This design was run with modified .lib files in place of the original ASAP7 PDK's. Gate delays, capacitances and power were changed (see the excerpt below), so these are not the results of the original ASAP7. The PDK's .lef, .gds and wire RC files are unchanged.

### src/rtl/fft_frame_feeder_if.sv
// Streaming bundle between an upstream sample source and the FFT input feeder.
// The master modport is the side that produces samples and controls hold.
// The slave modport is the feeder, which drives the fft start_ip/ip burst.
interface fft_frame_feeder_if #(
  parameter int W = 16
);
  logic [W-1:0] in_data;
  logic         in_valid;
  logic         in_last;
  logic         in_ready;
  logic         hold;
  logic         start_ip;
  logic [W-1:0] ip;
  logic         busy;
  logic         frame_err;

  modport master (
    output in_data, in_valid, in_last, hold,
    input  in_ready, start_ip, ip, busy, frame_err
  );

  modport slave (
    input  in_data, in_valid, in_last, hold,
    output in_ready, start_ip, ip, busy, frame_err
  );
endinterface

### src/rtl/fft_frame_feeder.sv
// Ping-pong frame collector feeding the R2SDF fft input port.
// Upstream samples fill one bank while the other bank is replayed as a
// contiguous burst (start_ip on sample 0, one sample per clock). When a frame
// finishes streaming and the other bank is already full, the next burst
// follows on the very next cycle with no gap.
module fft_frame_feeder #(
  parameter int N = 3,
  parameter int W = 16
) (
  input logic              clk,
  input logic              reset,
  fft_frame_feeder_if.slave bus
);

  localparam int DEPTH = 1 << N;
  localparam logic [N-1:0] IDX_ZERO = {N{1'b0}};
  localparam logic [N-1:0] IDX_ONE  = N'(1'b1);
  localparam logic [N-1:0] IDX_LAST = {N{1'b1}};
  localparam logic [W-1:0] DATA_ZERO = {W{1'b0}};

  typedef enum logic [0:0] {
    ST_IDLE   = 1'b0,
    ST_STREAM = 1'b1
  } state_t;

  // Frame storage and per-bank occupancy
  logic [W-1:0] mem_r [2][DEPTH];
  logic [1:0]   full_r;
  logic [1:0]   full_s;

  // Write side
  logic         wbank_r;
  logic         wbank_s;
  logic [N-1:0] widx_r;
  logic [N-1:0] widx_s;
  logic         in_ready_s;
  logic         wr_accept_s;
  logic         wr_complete_s;
  logic         frame_err_s;

  // Read side
  state_t       state_r;
  state_t       state_s;
  logic         rbank_r;
  logic         rbank_s;
  logic [N-1:0] ridx_r;
  logic [N-1:0] ridx_s;
  logic         rd_go_s;
  logic         rd_release_s;

  // Registered outputs
  logic         start_ip_r;
  logic         start_ip_s;
  logic [W-1:0] ip_r;
  logic [W-1:0] ip_s;
  logic         busy_r;
  logic         busy_s;
  logic         frame_err_r;

  // The write bank accepts data whenever it does not still hold an unsent frame
  assign in_ready_s  = ~full_r[wbank_r];
  assign wr_accept_s = bus.in_valid & in_ready_s;
  assign rd_go_s     = full_r[rbank_r] & ~bus.hold;

  assign bus.in_ready  = in_ready_s;
  assign bus.start_ip  = start_ip_r;
  assign bus.ip        = ip_r;
  assign bus.busy      = busy_r;
  assign bus.frame_err = frame_err_r;

  // Write-side framing: complete a frame, or discard it on a misplaced/missing last
  always_comb begin
    widx_s        = widx_r;
    wbank_s       = wbank_r;
    wr_complete_s = 1'b0;
    frame_err_s   = 1'b0;
    if (wr_accept_s) begin
      if (bus.in_last && (widx_r == IDX_LAST)) begin
        wr_complete_s = 1'b1;
        wbank_s       = ~wbank_r;
        widx_s        = IDX_ZERO;
      end else if (bus.in_last || (widx_r == IDX_LAST)) begin
        frame_err_s = 1'b1;
        widx_s      = IDX_ZERO;
      end else begin
        widx_s = widx_r + IDX_ONE;
      end
    end else begin
      widx_s = widx_r;
    end
  end

  // Bank occupancy: writer marks a bank full, reader frees it after its last sample
  always_comb begin
    full_s    = full_r;
    full_s[0] = (full_r[0] | (wr_complete_s & ~wbank_r)) & ~(rd_release_s & ~rbank_r);
    full_s[1] = (full_r[1] | (wr_complete_s &  wbank_r)) & ~(rd_release_s &  rbank_r);
  end

  // Read FSM next-state and burst outputs; ridx wrapping to zero marks a frame boundary
  always_comb begin
    state_s      = state_r;
    rbank_s      = rbank_r;
    ridx_s       = ridx_r;
    start_ip_s   = 1'b0;
    ip_s         = DATA_ZERO;
    busy_s       = 1'b0;
    rd_release_s = 1'b0;
    case (state_r)
      ST_IDLE: begin
        if (rd_go_s) begin
          start_ip_s = 1'b1;
          ip_s       = mem_r[rbank_r][IDX_ZERO];
          busy_s     = 1'b1;
          ridx_s     = IDX_ONE;
          state_s    = ST_STREAM;
        end else begin
          ridx_s  = IDX_ZERO;
          state_s = ST_IDLE;
        end
      end
      ST_STREAM: begin
        if (ridx_r == IDX_ZERO) begin
          // Previous frame fully emitted; chain the next one if it is ready
          if (rd_go_s) begin
            start_ip_s = 1'b1;
            ip_s       = mem_r[rbank_r][IDX_ZERO];
            busy_s     = 1'b1;
            ridx_s     = IDX_ONE;
            state_s    = ST_STREAM;
          end else begin
            ridx_s  = IDX_ZERO;
            state_s = ST_IDLE;
          end
        end else begin
          ip_s   = mem_r[rbank_r][ridx_r];
          busy_s = 1'b1;
          ridx_s = ridx_r + IDX_ONE;
          if (ridx_r == IDX_LAST) begin
            rd_release_s = 1'b1;
            rbank_s      = ~rbank_r;
          end else begin
            rd_release_s = 1'b0;
          end
        end
      end
      default: begin
        state_s = ST_IDLE;
        ridx_s  = IDX_ZERO;
      end
    endcase
  end

  // Control state and registered outputs; reset drops every buffered frame
  always_ff @(posedge clk or negedge reset) begin
    if (!reset) begin
      full_r      <= 2'b00;
      wbank_r     <= 1'b0;
      widx_r      <= IDX_ZERO;
      state_r     <= ST_IDLE;
      rbank_r     <= 1'b0;
      ridx_r      <= IDX_ZERO;
      start_ip_r  <= 1'b0;
      ip_r        <= DATA_ZERO;
      busy_r      <= 1'b0;
      frame_err_r <= 1'b0;
    end else begin
      full_r      <= full_s;
      wbank_r     <= wbank_s;
      widx_r      <= widx_s;
      state_r     <= state_s;
      rbank_r     <= rbank_s;
      ridx_r      <= ridx_s;
      start_ip_r  <= start_ip_s;
      ip_r        <= ip_s;
      busy_r      <= busy_s;
      frame_err_r <= frame_err_s;
    end
  end

  // Sample storage; contents are only ever read behind a full flag, so no reset is needed
  always_ff @(posedge clk) begin
    if (wr_accept_s) begin
      mem_r[wbank_r][widx_r] <= bus.in_data;
    end
  end

endmodule
### src/flat_wrapper.sv
// flat-port wrapper written by rule: the top's interface ports become plain ports
module fft_frame_feeder_flat 
#(
  parameter int N = 3,
  parameter int W = 16
)
  (clk, reset, bus_in_data, bus_in_valid, bus_in_last, bus_hold, bus_in_ready, bus_start_ip, bus_ip, bus_busy, bus_frame_err);
  fft_frame_feeder_if #(.W(W)) bus_i ();
  input logic clk;
  input logic reset;
  input wire logic [$bits(bus_i.in_data)-1:0] bus_in_data;
  input wire logic [$bits(bus_i.in_valid)-1:0] bus_in_valid;
  input wire logic [$bits(bus_i.in_last)-1:0] bus_in_last;
  input wire logic [$bits(bus_i.hold)-1:0] bus_hold;
  output wire logic [$bits(bus_i.in_ready)-1:0] bus_in_ready;
  output wire logic [$bits(bus_i.start_ip)-1:0] bus_start_ip;
  output wire logic [$bits(bus_i.ip)-1:0] bus_ip;
  output wire logic [$bits(bus_i.busy)-1:0] bus_busy;
  output wire logic [$bits(bus_i.frame_err)-1:0] bus_frame_err;
  assign bus_i.in_data = bus_in_data;
  assign bus_i.in_valid = bus_in_valid;
  assign bus_i.in_last = bus_in_last;
  assign bus_i.hold = bus_hold;
  assign bus_in_ready = bus_i.in_ready;
  assign bus_start_ip = bus_i.start_ip;
  assign bus_ip = bus_i.ip;
  assign bus_busy = bus_i.busy;
  assign bus_frame_err = bus_i.frame_err;
  fft_frame_feeder #(.N(N), .W(W)) u_core (.clk(clk), .reset(reset), .bus(bus_i));
endmodule
### config.mk
export PLATFORM = asap7
export DESIGN_NAME = fft_frame_feeder_flat
export DESIGN_NICKNAME = d
export VERILOG_FILES = /design/src/rtl/fft_frame_feeder_if.sv /design/src/rtl/fft_frame_feeder.sv /design/src/flat_wrapper.sv
export SDC_FILE = /design/constraint.sdc
export NUM_CORES = 1
export LEC_CHECK = 0
export BUFFER_PORTS_ARGS = -buffer_cell BUFx2_ASAP7_75t_R
export CORE_UTILIZATION = 55
export CORNER = TC
export CTS_BUF_LIST = BUFx8_ASAP7_75t_R
export CTS_CLUSTER_SIZE = 12
export DETAILED_ROUTE_END_ITERATION = 16
export GPL_ROUTABILITY_DRIVEN = 0
export GPL_TIMING_DRIVEN = 0
export PLACE_DENSITY_LB_ADDON = 0.05
export SYNTH_ARGS = -nofsm -noshare
export SYNTH_HDL_FRONTEND = slang
export SYNTH_SLANG_ARGS = --single-unit
export TC_NLDM_LIB_FILES = /design/modified/asap7sc7p5t_AO_RVT_TT_nldm_211120.lib /design/modified/asap7sc7p5t_INVBUF_RVT_TT_nldm_220122.lib /design/modified/asap7sc7p5t_OA_RVT_TT_nldm_211120.lib /design/modified/asap7sc7p5t_SIMPLE_RVT_TT_nldm_211120.lib /design/modified/asap7sc7p5t_SEQ_RVT_TT_nldm_220123.lib
### constraint.sdc
# times in ps, capacitances in fF
create_clock -name clk -period 233 [get_ports clk]
set_input_delay 69.9 -clock clk [delete_from_list [all_inputs] [get_ports clk]]
set_output_delay 69.9 -clock clk [all_outputs]
set_load 10 [all_outputs]
### asap7_excerpts/config.mk
# Some lines of asap7/config.mk
# The design's config.mk overrides what is set with ?=.
export DONT_USE_CELLS          = *x1p*_ASAP7* *xp*_ASAP7*
export DONT_USE_CELLS          += SDF* ICG*
export PLACE_DENSITY ?= 0.60
export MIN_ROUTING_LAYER       ?= M2
export MIN_CLK_ROUTING_LAYER   ?= M4
export MAX_ROUTING_LAYER       ?= M7
### asap7_excerpts/tech.lef
# Some lines of asap7/lef/asap7_tech_1x_201209.lef
LAYER M2
  TYPE ROUTING ;
  DIRECTION HORIZONTAL ;
  WIDTH 0.018 ;
  PITCH 0.045 0.036 ;
END M2
LAYER M3
  TYPE ROUTING ;
  DIRECTION VERTICAL ;
  PITCH 0.036 ;
  WIDTH 0.018 ;
END M3
LAYER M4
  TYPE ROUTING ;
  DIRECTION HORIZONTAL ;
  PITCH 0.048 ;
  WIDTH 0.024 ;
END M4
LAYER M5
  TYPE ROUTING ;
  DIRECTION VERTICAL ;
  PITCH 0.048 ;
  WIDTH 0.024 ;
END M5
LAYER M6
  TYPE ROUTING ;
  DIRECTION HORIZONTAL ;
  PITCH 0.064 ;
  WIDTH 0.032 ;
END M6
LAYER M7
  TYPE ROUTING ;
  DIRECTION VERTICAL ;
  PITCH 0.064 ;
  WIDTH 0.032 ;
  TYPE ROUTING ;
  DIRECTION VERTICAL ;
END M7
# Some lines of asap7/lef/asap7sc7p5t_28_R_1x_220121a.lef
SITE asap7sc7p5t
  CLASS CORE ;
  SIZE 0.054 BY 0.270 ;
END asap7sc7p5t
### asap7_excerpts/setRC.tcl
# Some lines of asap7/setRC.tcl
# Resistance in kohm and capacitance in fF, per um of wire. Final timing uses extracted values instead.
set_layer_rc -layer M2 -resistance 4.62311E-02 -capacitance 1.84542E-01
set_layer_rc -layer M3 -resistance 3.63251E-02 -capacitance 1.53955E-01
set_layer_rc -layer M4 -resistance 2.03083E-02 -capacitance 1.89434E-01
set_layer_rc -layer M5 -resistance 1.93005E-02 -capacitance 1.71593E-01
set_layer_rc -layer M6 -resistance 1.18619E-02 -capacitance 1.76146E-01
set_layer_rc -layer M7 -resistance 1.25311E-02 -capacitance 1.47030E-01
set_wire_rc -signal -resistance 3.23151E-02 -capacitance 1.73323E-01
set_wire_rc -clock -resistance 5.13971E-02 -capacitance 1.44549E-01
### asap7_excerpts/modified/cells.lib
/* modified .lib: these are not the original PDK's values */
/* An excerpt, not the whole library; the values are the modified ones that the flow read. Cells:
   for some kinds of gate, the type with the most instances after synthesis of the first run. It
   also covers part of the worst setup path after synthesis of the first run. Some of that path's
   arcs have their delay table, with only the index points near the path's slews and loads. Of an
   arc's conditions, only those that set its delay on the path are kept. The other tables are
   samples, cut to their first index points. All files have the units and conditions of the first.
   Everything else is left out. */
/* /design/modified/asap7sc7p5t_AO_RVT_TT_nldm_211120.lib (modified) */
library (asap7sc7p5t_AO_RVT_TT_nldm_211120) {
  delay_model : table_lookup;
  capacitive_load_unit (1,ff);
  leakage_power_unit : "1pW";
  time_unit : "1ps";
  voltage_unit : "1V";
  input_threshold_pct_fall : 50;
  input_threshold_pct_rise : 50;
  nom_voltage : 0.7;
  output_threshold_pct_fall : 50;
  output_threshold_pct_rise : 50;
  slew_lower_threshold_pct_fall : 10;
  slew_lower_threshold_pct_rise : 10;
  slew_upper_threshold_pct_fall : 90;
  slew_upper_threshold_pct_rise : 90;
  lu_table_template (delay_template_7x7_x1) {
    variable_1 : input_net_transition;
    variable_2 : total_output_net_capacitance;
  }
  cell (AO21x1_ASAP7_75t_R) {
    area : 0.08748;
    leakage_power () {
      value : 189.279;
    }
    pin (Y) {
      direction : output;
      function : "(A1 * A2) + (B)";
      timing () {
        related_pin : "A1";
        timing_sense : positive_unate;
        timing_type : combinational;
        cell_rise (delay_template_7x7_x1) {
          index_1 ("5, 10, 20");
          index_2 ("0.72, 1.44");
          values ( \
            "12.2848, 14.696", \
            "13.1011, 15.5111", \
            "14.6005, 17.0131" \
          );
        }
      }
    }
    pin (A1) {
      direction : input;
      capacitance : 0.378097;
      rise_capacitance : 0.378097;
      fall_capacitance : 0.372286;
    }
    pin (A2) {
      direction : input;
      capacitance : 0.387614;
      rise_capacitance : 0.387614;
      fall_capacitance : 0.387335;
    }
    pin (B) {
      direction : input;
      capacitance : 0.388101;
      rise_capacitance : 0.383867;
      fall_capacitance : 0.388101;
    }
  }
}
/* /design/modified/asap7sc7p5t_INVBUF_RVT_TT_nldm_220122.lib (modified) */
library (asap7sc7p5t_INVBUF_RVT_TT_nldm_211120) {
  lu_table_template (delay_template_7x7_x1) {
    variable_1 : input_net_transition;
    variable_2 : total_output_net_capacitance;
  }
  cell (BUFx2_ASAP7_75t_R) {
    area : 0.0729;
    leakage_power () {
      value : 211.46;
    }
    pin (Y) {
      direction : output;
      function : "A";
      timing () {
        related_pin : "A";
        timing_sense : positive_unate;
        timing_type : combinational;
        cell_rise (delay_template_7x7_x1) {
          index_1 ("5, 10");
          index_2 ("1.44, 2.88");
          values ( \
            "17.1391, 20.4947", \
            "18.9382, 22.2233" \
          );
        }
        cell_fall (delay_template_7x7_x1) {
          index_1 ("5, 10, 20");
          index_2 ("2.88, 5.76");
          values ( \
            "21.5177, 26.7805", \
            "23.2247, 28.4881", \
            "26.8191, 32.0155" \
          );
        }
      }
    }
    pin (A) {
      direction : input;
      capacitance : 0.411395;
      rise_capacitance : 0.411395;
      fall_capacitance : 0.411357;
    }
  }
  cell (INVx1_ASAP7_75t_R) {
    area : 0.04374;
    leakage_power () {
      value : 94.1322;
    }
    pin (Y) {
      direction : output;
      function : "!A";
      timing () {
        related_pin : "A";
        timing_sense : negative_unate;
        timing_type : combinational;
        cell_fall (delay_template_7x7_x1) {
          index_1 ("5, 10");
          index_2 ("0.72, 1.44");
          values ( \
            "4.02347, 5.62547", \
            "5.16772, 6.80693" \
          );
        }
      }
    }
    pin (A) {
      direction : input;
      capacitance : 0.421551;
      rise_capacitance : 0.421551;
      fall_capacitance : 0.42136;
    }
  }
}
/* /design/modified/asap7sc7p5t_OA_RVT_TT_nldm_211120.lib (modified) */
library (asap7sc7p5t_OA_RVT_TT_nldm_211120) {
  lu_table_template (delay_template_7x7_x1) {
    variable_1 : input_net_transition;
    variable_2 : total_output_net_capacitance;
  }
  power_lut_template (power_template_7x7_x1) {
    variable_1 : input_transition_time;
    variable_2 : total_output_net_capacitance;
  }
  cell (OA21x2_ASAP7_75t_R) {
    area : 0.10206;
    leakage_power () {
      value : 336.084;
    }
    pin (Y) {
      direction : output;
      function : "(A1 * B) + (A2 * B)";
      timing () {
        related_pin : "B";
        timing_sense : positive_unate;
        timing_type : combinational;
        when : "(A1 * !A2)";
        cell_rise (delay_template_7x7_x1) {
          index_1 ("10, 20, 40");
          index_2 ("1.44, 2.88");
          values ( \
            "14.9133, 17.3027", \
            "16.4011, 18.7866", \
            "19.0419, 21.4564" \
          );
        }
      }
      internal_power () {
        related_pin : "B";
        when : "(!A1 * A2)";
        rise_power (power_template_7x7_x1) {
          index_1 ("5, 10, 20");
          index_2 ("1.44, 2.88, 5.76");
          values ( \
            "0.159618, 0.167331, 0.175157", \
            "0.156215, 0.163696, 0.171722", \
            "0.152369, 0.155833, 0.16455" \
          );
        }
      }
    }
    pin (A1) {
      direction : input;
      capacitance : 0.366091;
      rise_capacitance : 0.361116;
      fall_capacitance : 0.366091;
    }
    pin (A2) {
      direction : input;
      capacitance : 0.386028;
      rise_capacitance : 0.38539;
      fall_capacitance : 0.386028;
    }
    pin (B) {
      direction : input;
      capacitance : 0.377952;
      rise_capacitance : 0.377952;
      fall_capacitance : 0.372973;
    }
  }
}
/* /design/modified/asap7sc7p5t_SIMPLE_RVT_TT_nldm_211120.lib (modified) */
library (asap7sc7p5t_SIMPLE_RVT_TT_nldm_211120) {
  lu_table_template (delay_template_7x7_x1) {
    variable_1 : input_net_transition;
    variable_2 : total_output_net_capacitance;
  }
  power_lut_template (power_template_7x7_x1) {
    variable_1 : input_transition_time;
    variable_2 : total_output_net_capacitance;
  }
  cell (AND2x2_ASAP7_75t_R) {
    area : 0.08748;
    leakage_power () {
      value : 302.568;
    }
    pin (Y) {
      direction : output;
      function : "(A * B)";
      timing () {
        related_pin : "A";
        timing_sense : positive_unate;
        timing_type : combinational;
        cell_rise (delay_template_7x7_x1) {
          index_1 ("5, 10, 20");
          index_2 ("1.44, 2.88, 5.76");
          values ( \
            "16.2859, 19.289, 24.5067", \
            "17.3011, 20.2952, 25.5329", \
            "19.2359, 22.2248, 27.4492" \
          );
        }
      }
    }
    pin (A) {
      direction : input;
      capacitance : 0.323828;
      rise_capacitance : 0.323828;
      fall_capacitance : 0.314969;
    }
    pin (B) {
      direction : input;
      capacitance : 0.352636;
      rise_capacitance : 0.352437;
      fall_capacitance : 0.352636;
    }
  }
  cell (NAND2x1_ASAP7_75t_R) {
    area : 0.08748;
    leakage_power () {
      value : 107.658;
    }
    pin (Y) {
      direction : output;
      function : "(!A) + (!B)";
      timing () {
        related_pin : "B";
        timing_sense : negative_unate;
        timing_type : combinational;
        cell_rise (delay_template_7x7_x1) {
          index_1 ("5, 10, 20");
          index_2 ("0.72, 1.44");
          values ( \
            "8.08224, 11.0233", \
            "9.75552, 12.6419", \
            "12.7761, 16.1087" \
          );
        }
      }
      internal_power () {
        related_pin : "B";
        rise_power (power_template_7x7_x1) {
          index_1 ("5, 10");
          index_2 ("0.72, 1.44");
          values ( \
            "0.139604, 0.145158", \
            "0.134112, 0.138463" \
          );
        }
      }
    }
    pin (A) {
      direction : input;
      capacitance : 0.732735;
      rise_capacitance : 0.732735;
      fall_capacitance : 0.705939;
    }
    pin (B) {
      direction : input;
      capacitance : 0.732845;
      rise_capacitance : 0.731744;
      fall_capacitance : 0.732845;
    }
  }
  cell (NOR2x1_ASAP7_75t_R) {
    area : 0.08748;
    leakage_power () {
      value : 155.919;
    }
    pin (Y) {
      direction : output;
      function : "(!A * !B)";
      timing () {
        related_pin : "A";
        timing_sense : negative_unate;
        timing_type : combinational;
        cell_rise (delay_template_7x7_x1) {
          index_1 ("5, 10, 20");
          index_2 ("0.72, 1.44");
          values ( \
            "10.6356, 13.8507", \
            "12.3586, 15.5991", \
            "15.0944, 18.7002" \
          );
        }
      }
    }
    pin (A) {
      direction : input;
      capacitance : 1.00136;
      rise_capacitance : 0.963743;
      fall_capacitance : 1.00136;
    }
    pin (B) {
      direction : input;
      capacitance : 1.01718;
      rise_capacitance : 1.01718;
      fall_capacitance : 1.01471;
    }
  }
  cell (OR3x1_ASAP7_75t_R) {
    area : 0.08748;
    leakage_power () {
      value : 98.7865;
    }
    pin (Y) {
      direction : output;
      function : "(A) + (B) + (C)";
    }
    pin (A) {
      direction : input;
      capacitance : 0.414056;
      rise_capacitance : 0.414056;
      fall_capacitance : 0.412588;
    }
    pin (B) {
      direction : input;
      capacitance : 0.387143;
      rise_capacitance : 0.37922;
      fall_capacitance : 0.387143;
    }
    pin (C) {
      direction : input;
      capacitance : 0.387344;
      rise_capacitance : 0.378681;
      fall_capacitance : 0.387344;
    }
  }
  cell (OR5x1_ASAP7_75t_R) {
    area : 0.11664;
    pin (Y) {
      direction : output;
      function : "(A) + (B) + (C) + (D) + (E)";
      timing () {
        related_pin : "C";
        timing_sense : positive_unate;
        timing_type : combinational;
        cell_fall (delay_template_7x7_x1) {
          index_1 ("5, 10, 20");
          index_2 ("0.72, 1.44");
          values ( \
            "30.1244, 33.3026", \
            "30.8922, 34.0581", \
            "32.3133, 35.4892" \
          );
        }
      }
    }
    pin (A) {
      direction : input;
      capacitance : 0.361663;
      rise_capacitance : 0.361663;
      fall_capacitance : 0.360708;
    }
    pin (B) {
      direction : input;
      capacitance : 0.328767;
      rise_capacitance : 0.320709;
      fall_capacitance : 0.328767;
    }
    pin (C) {
      direction : input;
      capacitance : 0.327604;
      rise_capacitance : 0.319315;
      fall_capacitance : 0.327604;
    }
    pin (D) {
      direction : input;
      capacitance : 0.328045;
      rise_capacitance : 0.319929;
      fall_capacitance : 0.328045;
    }
    pin (E) {
      direction : input;
      capacitance : 0.354161;
      rise_capacitance : 0.345456;
      fall_capacitance : 0.354161;
    }
  }
  cell (TIEHIx1_ASAP7_75t_R) {
    area : 0.04374;
    leakage_power () {
      value : 0.964516;
    }
    pin (H) {
      direction : output;
      function : "1";
    }
  }
  cell (XNOR2x2_ASAP7_75t_R) {
    area : 0.16038;
    leakage_power () {
      value : 283.844;
    }
    pin (Y) {
      direction : output;
      function : "(A * B) + (!A * !B)";
      timing () {
        related_pin : "A";
        timing_sense : positive_unate;
        timing_type : combinational;
        when : "B";
        cell_rise (delay_template_7x7_x1) {
          index_1 ("5, 10, 20");
          index_2 ("1.44, 2.88, 5.76");
          values ( \
            "21.4503, 25.0704, 31.2872", \
            "22.5813, 26.2009, 32.4189", \
            "24.7835, 28.391, 34.5859" \
          );
        }
      }
    }
    pin (A) {
      direction : input;
      capacitance : 0.758671;
      rise_capacitance : 0.755347;
      fall_capacitance : 0.758671;
    }
    pin (B) {
      direction : input;
      capacitance : 0.733471;
      rise_capacitance : 0.733471;
      fall_capacitance : 0.651901;
    }
  }
}
/* /design/modified/asap7sc7p5t_SEQ_RVT_TT_nldm_220123.lib (modified) */
library (asap7sc7p5t_SEQ_RVT_TT_nldm_220123) {
  lu_table_template (delay_template_7x7) {
    variable_1 : input_net_transition;
    variable_2 : total_output_net_capacitance;
  }
  power_lut_template (passive_power_template_7x1) {
    variable_1 : input_transition_time;
  }
  cell (DFFHQNx1_ASAP7_75t_R) {
    area : 0.2916;
    leakage_power () {
      value : 280.279;
    }
    pin (QN) {
      direction : output;
      function : "IQN";
      timing () {
        related_pin : "CLK";
        timing_sense : non_unate;
        timing_type : rising_edge;
        cell_rise (delay_template_7x7) {
          index_1 ("5, 10, 20");
          index_2 ("0.72, 1.44");
          values ( \
            "27.6625, 30.5375", \
            "28.6807, 31.5589", \
            "30.6031, 33.4821" \
          );
        }
      }
    }
    pin (CLK) {
      direction : input;
      capacitance : 0.460494;
      rise_capacitance : 0.460233;
      fall_capacitance : 0.460494;
      internal_power () {
        when : "(!D * !QN)";
        fall_power (passive_power_template_7x1) {
          index_1 ("5, 10");
          values ( \
            "0.378732, 0.376467" \
          );
        }
      }
    }
    pin (D) {
      direction : input;
      capacitance : 0.542057;
      rise_capacitance : 0.542057;
      fall_capacitance : 0.539035;
    }
    ff (IQN,IQNN) {
      clocked_on : "CLK";
      next_state : "!D";
    }
  }
}
Results with the modified .lib:
Use of the excerpt's cells after synthesis of the first run
Instances and area
  NAND2x1: number 290, area of all instances 25.369 um2
  DFFHQNx1: number 256, area of all instances 74.650 um2
  BUFx2: number 205, area of all instances 14.944 um2
  OA21x2: number 186, area of all instances 18.983 um2
  INVx1: number 126, area of all instances 5.511 um2
  AO21x1: number 101, area of all instances 8.835 um2
  NOR2x1: number 84, area of all instances 7.348 um2
  OR3x1: number 32, area of all instances 2.799 um2
  AND2x2: number 29, area of all instances 2.537 um2
  OR5x1: number 11, area of all instances 1.283 um2
  XNOR2x2: number 2, area of all instances 0.321 um2
  TIEHIx1: number 1, area of all instances 0.044 um2
  other types (23): number 398, area of all instances 58.787 um2
  all cells: number 1721, area of all instances 221.412 um2

Slew, load and delay along the worst setup path after synthesis of the first run
Ideal clock, no wire load.
Start of the path
  kind: input -> register
  arrival at the input port: 69.9 ps
Arc by arc
  INVx1: timing arc A -> Y, edges rise -> fall, slew at the input 0.0 ps, fanout 4, load 1.39 fF, arc delay 4.3 ps
  BUFx2: timing arc A -> Y, edges fall -> fall, slew at the input 7.0 ps, fanout 10, load 4.01 fF, arc delay 24.3 ps
  OR5x1: timing arc C -> Y, edges fall -> fall, slew at the input 18.0 ps, fanout 1, load 0.48 fF, arc delay 31.0 ps
  BUFx3: timing arc A -> Y, edges fall -> fall, slew at the input 10.1 ps, fanout 5, load 3.13 fF, arc delay 20.9 ps
  BUFx4f: timing arc A -> Y, edges fall -> fall, slew at the input 11.8 ps, fanout 10, load 7.33 fF, arc delay 24.4 ps
  NAND2x1: timing arc B -> Y, edges fall -> rise, slew at the input 16.9 ps, fanout 1, load 0.38 fF, arc delay 10.3 ps
  OA21x2: timing arc B -> Y, edges rise -> rise, slew at the input 11.3 ps, fanout 1, load 0.41 fF, arc delay 13.4 ps
  BUFx2: timing arc A -> Y, edges rise -> rise, slew at the input 5.2 ps, fanout 1, load 0.54 fF, arc delay 15.1 ps
End of the path
  arrival: 213.6 ps
  data required time: 224.3 ps
  setup slack: 10.7 ps

Results with the modified .lib:
==> results of run 1 <==
==> tightest hold or removal path, cell delays in order <==
cell and delay, ps:
BUFx2 18, OA21x2 15, OAI22x1 4
==> Yosys cell counts <==
library cell | number | area [um^2]
NAND2x1 | 290 | 25.4
DFFHQNx1 | 256 | 74.6
BUFx2 | 205 | 14.9
OA21x2 | 186 | 19.0
INVx1 | 126 | 5.51
BUFx6f | 112 | 16.3
AO21x1 | 101 | 8.84
OA211x2 | 91 | 10.6
NOR2x1 | 84 | 7.35
BUFx3 | 65 | 5.69
OR3x1 | 32 | 2.80
AND2x2 | 29 | 2.54
DFFASRHQNx1 | 29 | 11.0
BUFx12f | 16 | 4.20
AO221x1 | 13 | 1.90
AND3x1 | 11 | 0.962
OR5x1 | 11 | 1.28
OAI21x1 | 10 | 1.17
OR2x2 | 10 | 0.875
AO22x1 | 5 | 0.656
AO33x2 | 5 | 0.729
AOI221x1 | 5 | 1.02
BUFx4f | 5 | 0.583
OR4x1 | 5 | 0.510
AND4x1 | 4 | 0.408
AND5x2 | 3 | 0.875
OA22x2 | 2 | 0.292
XNOR2x2 | 2 | 0.321
XOR2x2 | 2 | 0.321
AND2x4 | 1 | 0.146
AO32x1 | 1 | 0.117
AOI21x1 | 1 | 0.117
NOR2x2 | 1 | 0.146
OAI22x1 | 1 | 0.146
TIEHIx1 | 1 | 0.0437
==> registers in the layout, indices dropped and copies added (netlist names), 2 cells and up <==
register       cells
u_core.full_r      2
u_core.ridx_r      3
u_core.bus.ip     16
u_core.widx_r      3
u_core.mem_r     256
==> power by group through the flow <==
stage	Combinational, mW	Clock (mW)	Sequential (mW)
detailed placement	2.72	0	2.10
CTS	2.78	1.19	2.08
global placement	2.69	0	2.10
finish	2.80	1.18	2.08
global route	2.93	1.25	2.11
floorplan	2.49	0	2.04
==> timing repair <==
item | 4_1_cts | 5_1_grt
pin swaps | 8 | 3
setup buffers | 7 | 12
endpoints found under the hold margin | 0 | 0
endpoints found under the setup margin | 22 | 154
gates cloned | 2 | 2
gates resized for setup | 19 | 17
==> layer usage <==
layer,GRT usage (%),wire length (um),vias up
M4,3.26,456,120
M3,28.1,2680,720
M5,3.15,156,5
M6,0,5,0
M2,30.4,2100,8133
M1,-,-,5583
M7,0,0,-
==> final cells by class <==
cell class / instances / area [um^2] / share of cell area, %
Tap cell: 148 / 4.32 / 1.78
Multi-Input combinational cell: 906 / 88.7 / 36.5
Sequential cell: 285 / 85.6 / 35.3
Clock inverter: 34 / 1.78 / 0.733
Clock buffer: 46 / 8.05 / 3.32
Buffer: 402 / 41.9 / 17.3
Inverter: 126 / 5.57 / 2.29
Tie cell: 29 / 1.27 / 0.523
Timing Repair Buffer: 62 / 5.58 / 2.30
==> cell families (layout without fill, tap and decap cells) <==
kind of cell	count (synthesis)	in the layout
buffers and inverters	529	670
AND/OR/NAND/NOR	481	481
AO/OA/AOI/OAI	421	421
flip-flops	285	285
XOR/XNOR	4	4
other	1	29
==> worst min-delay path by stage <==
| stage | from | end | slack, ps | cells after the start |
|---|---|---|---|---|
| after floorplan | u_core.widx_r[1] | u_core.widx_r[1] | 46 | 2 |
| after global placement | u_core.widx_r[1] | u_core.widx_r[1] | 48 | 2 |
| after detailed placement | u_core.widx_r[1] | u_core.widx_r[1] | 48 | 2 |
| after CTS | bus_in_last | u_core.widx_r[1] | 15 | 3 |
| after global routing | bus_in_last | u_core.widx_r[1] | 14 | 3 |
| final | bus_in_last | u_core.widx_r[1] | 18 | 3 |
==> results.sh, run 1 <==
export IMPL_slew_viol_final=0
export IMPL_ys_ff_latch=285
export IMPL_clock_sinks=285
export IMPL_place_area_um2=230
export IMPL_fmax_mhz=3800
export IMPL_portBuffers=40
export IMPL_finalHoldViolCount=0
export IMPL_endpoint_kind="output pin"
export IMPL_slew_headroom_pct=49.4
export IMPL_synthSimpleGateAreaFrac_pct=19.5
export IMPL_fin_hold_ws_ps=18.1
export IMPL_fin_util_pct=60.6
export IMPL_crit_family="buffers and inverters"
export IMPL_hpwlAfterDp_um=3860
export IMPL_max_cap_violations=0
export IMPL_layout_cells_non_filler=2038
export IMPL_final_setup_viol_count=94
export IMPL_synthCells=1721
export IMPL_layout_common_cells="NAND2x1, DFFHQNx1, BUFx2, OA21x2, INVx1"
export IMPL_core_area_um2=400
export IMPL_post_drt_wl_per_cell_um=2.65
export IMPL_avgSynthCellArea_um2=0.129
export IMPL_critPathMaxStageDelay_ps=37
export IMPL_status="finished with violations"
export IMPL_post_route_min_period_ps=263
export IMPL_fin_area_um2=243
export IMPL_numCtsBuffers=45
export IMPL_power_share_switching_pct=30.3
export IMPL_clk_path_buf_depth=3
export IMPL_sequentialPowerShare_pct=34.3
export IMPL_drt_first_pass_iters=4
export IMPL_synth_fa_ha_area_share_pct=0
export IMPL_seq_area_frac_synth_pct=38.7
export IMPL_start_util_pct=55.3
export IMPL_peakVddDrop_uv=6920
export IMPL_yosysUniqueCellTypes=35
export IMPL_timing_rr_end="u_core.mem_r[0][56]"
export IMPL_num_vias=14561
export IMPL_antenna_cells=0
export IMPL_r2r_slack_ps=-18
export IMPL_combPwrFrac_pct=46.2
export IMPL_synth_comb_area_leader="buffers and inverters"
export IMPL_required_ps=163
export IMPL_pre_cts_slack_ps=-47.0
export IMPL_clkPwrFrac_pct=19.5
export IMPL_hold_path_class="in2reg"
export IMPL_core_rowCount=74
export IMPL_start_kind="flip-flop"
export IMPL_drt_initial_drc_count=387
export IMPL_power_density_mw_per_mm2=25000
export IMPL_fillers=2124
export IMPL_intPower_mw=4.22
export IMPL_r2r_cells=10
export IMPL_p_leak_nw=366
export IMPL_worstPathBufferInverterCount=4
export IMPL_power_total_mw=6.06
export IMPL_rsz0062_at_grt="yes"
export IMPL_clock_latency_ps=82
export IMPL_slowest_stage="DFFASRHQNx1"
export IMPL_synth_compound_area_share_pct=20.1
export IMPL_die_width_um=22.1
export IMPL_clock_skew_ps=5.77
export IMPL_io_pin_count=41
export IMPL_drive_gt1_share_pct=45.6
export IMPL_violations="setup timing"
export IMPL_tightest_slew_ps=162
export IMPL_crit_path_max_fanout=2
export IMPL_antenna_left=0
export IMPL_dp_cells=1937
export IMPL_crit_chain="BUFx6f -> OA21x2 -> BUFx6f -> INVx3 -> BUFx12f"
export IMPL_cts_root_buffer="BUFx8"
export IMPL_grt_pass1_wl_um=7710
export IMPL_final_nets=1878
export IMPL_crit_arrival_ps=193
export IMPL_die_y_um=22.1
export IMPL_hold_buffers=0
export IMPL_setup_slack_ps=-30.1
export IMPL_synth_area_um2=221
export IMPL_h_tree_depth=2
export IMPL_grt_usage_pct=13.3
export IMPL_final_common_cell="NAND2x1"
export IMPL_via_per_inst=7.14
export IMPL_period_share_pct=113
export IMPL_crit_cells=5
export IMPL_setup_tns_ps=-847
export IMPL_synth_xor_area_share_pct=0.290
export IMPL_p_sw_mw=1.84
export IMPL_cts_tree="done"
export IMPL_critPathKind="reg2out"
export IMPL_yosysWarningCount=1
export IMPL_startpoint="u_core.wbank_r"
export IMPL_crit_top_cell="BUFx6f"
export IMPL_cts_clk_slew_worst_paths_ps=12
export IMPL_dieArea_um2=487
export IMPL_grt_max_degree=30
export IMPL_grt_ovfl_total=0
export IMPL_wl_um=5390
export IMPL_syn2layout_area_growth_pct=9.64
export IMPL_reg2reg_from="u_core.wbank_r"
export IMPL_grt_pass1_vias=12854
export IMPL_drc=0
export IMPL_crit_end="bus_in_ready"
No activity file was read; power rests on OpenSTA's default activity.
==> run 2: changes to the inputs <==
CORE_ASPECT_RATIO = 1.75   (was default)
Results with the modified .lib:
==> run 2 against run 1 <==
The run still ends with setup timing unresolved. Wire length decreased by 4.2%. Via count decreased by 2.4%. Critical path depth unchanged. First-iteration DRC count decreased by 40%. Cell count increased by 1.5%. Sequential power about the same. Core utilization decreased by 0.12 points. Global-route usage decreased by 0.77 points. Critical path type unchanged. Critical endpoint unchanged.
==> results.sh, run 2 (same netlist as run 1, synthesis figures left out) <==
export IMPL_status="finished with violations"
export IMPL_violations="setup timing"
export IMPL_rsz0062_at_grt="yes"
export IMPL_antenna_cells=0
export IMPL_min_to="u_core.widx_r[1]"
export IMPL_fin_util_pct=60.5
export IMPL_start_util_pct=55.3
export IMPL_setup_tns_ps=-610
export IMPL_tightest_slew_ps=151
export IMPL_cts_root_buffer="BUFx8"
export IMPL_critPathMaxStageDelay_ps=37
export IMPL_hold_path_depth=3
export IMPL_fin_area_um2=242
export IMPL_post_route_min_period_ps=261
export IMPL_setup_slack_ps=-28.1
export IMPL_antenna_left=0
export IMPL_crit_chain="BUFx6f -> OA21x2 -> BUFx6f -> INVx3 -> BUFx12f"
export IMPL_slowest_stage="DFFASRHQNx1"
export IMPL_clock_latency_ps=80
export IMPL_core_area_um2=400
export IMPL_num_vias=14216
export IMPL_wl_um=5170
export IMPL_cts_tree="done"
export IMPL_peakVddDrop_uv=8220
export IMPL_clock_skew_ps=5.41
export IMPL_slew_viol_final=0
export IMPL_critPathKind="reg2out"
export IMPL_hp_start="bus_in_last"
export IMPL_power_total_mw=5.92
export IMPL_core_rowCount=98
export IMPL_grt_pass1_vias=13101
export IMPL_portBuffers=40
export IMPL_p_leak_nw=360
export IMPL_grt_max_degree=30
export IMPL_fillers=2192
export IMPL_timing_rr_end="u_core.mem_r[1][25]"
export IMPL_grt_usage_pct=12.6
export IMPL_period_share_pct=112
export IMPL_final_common_cell="NAND2x1"
export IMPL_fmax_mhz=3830
export IMPL_post_drt_wl_per_cell_um=2.50
export IMPL_r2r_cells=10
export IMPL_drive_gt1_share_pct=45.2
export IMPL_place_area_um2=231
export IMPL_h_tree_depth=2
export IMPL_cts_clk_slew_worst_paths_ps=14
export IMPL_regMostFlops="u_core.mem_r"
export IMPL_reg2reg_from="u_core.wbank_r"
export IMPL_numCtsBuffers=40
export IMPL_slew_headroom_pct=52.8
export IMPL_r2r_slack_ps=-15
export IMPL_start_kind="flip-flop"
export IMPL_finalHoldViolCount=0
export IMPL_max_cap_violations=0
export IMPL_die_width_um=17.2
export IMPL_largest_reg_flops=256
export IMPL_die_y_um=28.5
export IMPL_drt_first_pass_iters=4
export IMPL_drc=0
export IMPL_dieArea_um2=490
export IMPL_crit_top_cell="BUFx6f"
export IMPL_grt_pass1_wl_um=7590
export IMPL_clock_sinks=285
export IMPL_final_nets=1864
export IMPL_hold_path_class="in2reg"
export IMPL_required_ps=163
export IMPL_io_pin_count=41
export IMPL_power_density_mw_per_mm2=24500
export IMPL_crit_path_max_fanout=2
export IMPL_layout_common_cells="NAND2x1, DFFHQNx1, BUFx2, OA21x2, INVx1"
export IMPL_clk_path_buf_depth=3
export IMPL_crit_arrival_ps=191
export IMPL_drt_initial_drc_count=234
export IMPL_grt_ovfl_total=0
export IMPL_via_per_inst=6.87
export IMPL_final_setup_viol_count=95
export IMPL_syn2layout_area_growth_pct=9.37
export IMPL_endpoint_kind="output pin"
export IMPL_hpwlAfterDp_um=3940
[run 2: changes by cell type in the layout (fill, tap and decap cells not counted), sizes merged]
cell	before	now
BUF	510	496
INV	160	157
[run 2: stage by stage]
step	worst slack (ps)	hold slack [ps]	instances
4_1_cts	-32.0	16.1	2060
3_5_place_dp	-35.3	48.4	1985
5_1_grt	-36.5	16.7	2069
2_1_floorplan	10.7	46.0	1749
3_3_place_gp	-33.8	47.6	1985
6_report	-28.1	20.2	2069
[run 2: how the worst max path moves through the flow]
stage / endpoint / start / cells past startpoint
6_report: bus_in_ready / u_core.wbank_r / 5
3_3_place_gp: u_core.mem_r[0][40] / bus_in_valid / 9
4_1_cts: bus_in_ready / u_core.wbank_r / 5
5_1_grt: bus_in_ready / u_core.wbank_r / 5
2_1_floorplan: u_core.mem_r[1][38] / bus_in_valid / 8
3_5_place_dp: u_core.mem_r[0][39] / bus_in_valid / 9
[run 2: power breakdown]
part | switching, mW | total, mW | internal [mW]
clock network | 0.517 | 1.10 | 0.581
registers | 0.385 | 2.07 | 1.68
logic | 0.885 | 2.76 | 1.87
[run 2: repair_timing]
item	4_1_cts	5_1_grt
resized for setup	22	16
hold buffers	0	0
pin swaps	2	1
hold endpoints to repair	0	0
setup buffers	3	9
endpoints found under the setup margin	16	138
[run 2: final cells by class]
type,count,area [um^2],share of cell area (%)
inverters,126,5.57,2.30
well taps,196,5.72,2.36
repair buffers,52,4.23,1.75
clock inverters,31,1.59,0.656
clock buffers,41,7.17,2.96
flip-flops and latches,285,85.6,35.4
plain buffers,403,42.2,17.4
multi-input cells,906,88.8,36.7
tie cells,29,1.27,0.524
[run 2: worst max-delay path, delay by kind of cell, from the launching register on]
family | cells | cell delay (ps)
compound gates | 1 | 16
buf+inv | 4 | 57
flops | 1 | 37
[run 2: layer usage]
| metal | global-route usage [%] | up-vias | routed length, um | share of wire [%] |
|---|---|---|---|---|
| M7 | 0 | - | 0 | 0 |
| M2 | 25.8 | 7971 | 1820 | 35 |
| M4 | 1.71 | 87 | 314 | 6.1 |
| M1 | - | 5552 | - | - |
| M5 | 2.06 | 0 | 104 | 2.0 |
| M6 | 0 | 0 | 0 | 0 |
| M3 | 30.4 | 606 | 2930 | 57 |
==> run 3: changes to the inputs <==
SETUP_SLACK_MARGIN = 30.0   (was default)
Results with the modified .lib:
==> run 3 against run 2 <==
The flow still finishes with violations (setup timing). Design area grew 7.9%. Global-route usage grew 0.79 points. Total power grew 3.9%. Non-clock buffer count grew 47. Cell count grew 2.1%. Sequential power grew 2%. Critical path type unchanged. Highest routed layer unchanged.
==> results.sh, run 3 (same netlist as run 1, synthesis figures left out) <==
export IMPL_hold_path_class="in2reg"
export IMPL_largest_reg_flops=256
export IMPL_crit_path_max_fanout=2
export IMPL_post_route_min_period_ps=259
export IMPL_antenna_cells=0
export IMPL_clock_skew_ps=4.95
export IMPL_fin_hold_ws_ps=21.9
export IMPL_dieArea_um2=490
export IMPL_start_kind="flip-flop"
export IMPL_cts_root_buffer="BUFx8"
export IMPL_h_tree_depth=2
export IMPL_endpoint_kind="output pin"
export IMPL_wl_um=5590
export IMPL_drc=0
export IMPL_slew_headroom_pct=52.9
export IMPL_slew_viol_final=0
export IMPL_violations="setup timing"
export IMPL_start_util_pct=55.3
export IMPL_drive_gt1_share_pct=51.1
export IMPL_tightest_slew_ps=151
export IMPL_peakVddDrop_uv=7730
export IMPL_hold_buffers=0
export IMPL_rsz0062_at_grt="yes"
export IMPL_final_setup_viol_count=82
export IMPL_final_nets=1912
export IMPL_fmax_mhz=3870
export IMPL_hpwlAfterDp_um=4030
export IMPL_clock_sinks=285
export IMPL_layout_common_cells="DFFHQNx1, NAND2x1, OA21x2, BUFx6f, BUFx2"
export IMPL_clk_path_buf_depth=3
export IMPL_portBuffers=40
export IMPL_antenna_left=0
export IMPL_core_rowCount=98
export IMPL_setup_slack_ps=-25.7
export IMPL_grt_max_degree=30
export IMPL_grt_ovfl_total=0
export IMPL_setup_tns_ps=-609
export IMPL_p_leak_nw=437
export IMPL_crit_arrival_ps=189
export IMPL_r2r_slack_ps=-18
export IMPL_fillers=2163
export IMPL_cts_clk_slew_worst_paths_ps=13
export IMPL_cts_tree="done"
export IMPL_drt_first_pass_iters=5
export IMPL_status="finished with violations"
export IMPL_numCtsBuffers=40
export IMPL_period_share_pct=111
export IMPL_syn2layout_area_growth_pct=18.0
export IMPL_regMostFlops="u_core.mem_r"
export IMPL_power_total_mw=6.15
export IMPL_io_pin_count=41
export IMPL_via_per_inst=6.96
export IMPL_num_vias=14692
export IMPL_grt_pass1_wl_um=7940
export IMPL_grt_pass1_vias=13414
export IMPL_grt_usage_pct=13.3
export IMPL_finalHoldViolCount=0
export IMPL_drt_initial_drc_count=319
export IMPL_die_y_um=28.5
export IMPL_fin_util_pct=65.3
export IMPL_power_density_mw_per_mm2=23600
export IMPL_post_drt_wl_per_cell_um=2.65
export IMPL_required_ps=163
export IMPL_final_common_cell="DFFHQNx1"
export IMPL_critPathKind="reg2out"
export IMPL_die_width_um=17.2
export IMPL_core_area_um2=400
export IMPL_clock_latency_ps=79
export IMPL_max_cap_violations=0
## run 3: what timing repair did
item | in CTS | in global routing
pin swaps | 26 | 39
endpoints found under the setup margin | 282 | 288
setup buffers | 27 | 11
gates resized for setup | 285 | 60
gates cloned | 16 | 6
## run 3: final cells by class
type,count,area (um^2),area share (%)
inverters,126,5.76,2.20
clock buffers,41,7.17,2.75
well taps,196,5.72,2.19
clock inverters,26,1.24,0.474
plain buffers,403,48.0,18.4
flip-flops and latches,285,85.6,32.8
multi-input cells,907,94.0,36.0
tie cells,29,1.27,0.486
repair buffers,99,12.4,4.76
## run 3: through the flow
stage	instances	cell area, um^2	setup slack [ps]
after floorplan	1749	226	25.9
after global routing	2112	261	-34.2
after global placement	1985	235	-21.3
after CTS	2095	257	-30.5
final	2112	261	-25.7
after detailed placement	1985	235	-21.8
## run 3: path summary, 6_finish.rpt
| path | startpoint | to | cells after the start |
|---|---|---|---|
| setup / recovery | u_core.wbank_r | bus_in_ready | 5 |
| hold / removal | bus_in_last | u_core.widx_r[1] | 3 |
| setup reg to reg | u_core.wbank_r | u_core.mem_r[1][25] | 10 |
| hold reg to reg | u_core.widx_r[0] | u_core.widx_r[2] | 2 |
| max in group asynchronous | reset | u_core.bus.ip[3] | 1 |
| min in group asynchronous | reset | u_core.ridx_r[1] | 1 |
## run 3: critical path, stage by stage (launching register included)
cell and delay [ps]:
DFFASRHQNx1 37, BUFx6f 19, OA21x2 16, BUFx6f 16, INVx3 4, BUFx12f 17
## run 3: routing by layer
| layer | wire (um) | track usage, % |
|---|---|---|
| M2 | 1810 | 25.8 |
| M3 | 3260 | 32.8 |
| M7 | 0 | 0 |
| M5 | 164 | 2.90 |
| M4 | 355 | 2.13 |
| M6 | 0 | 0 |
## run 3: report_power, final
group          internal [mW]  total (mW)  switching, mW
sequential              1.68        2.12          0.438
clock                  0.577        1.08          0.507
combinational           2.02        2.95          0.929
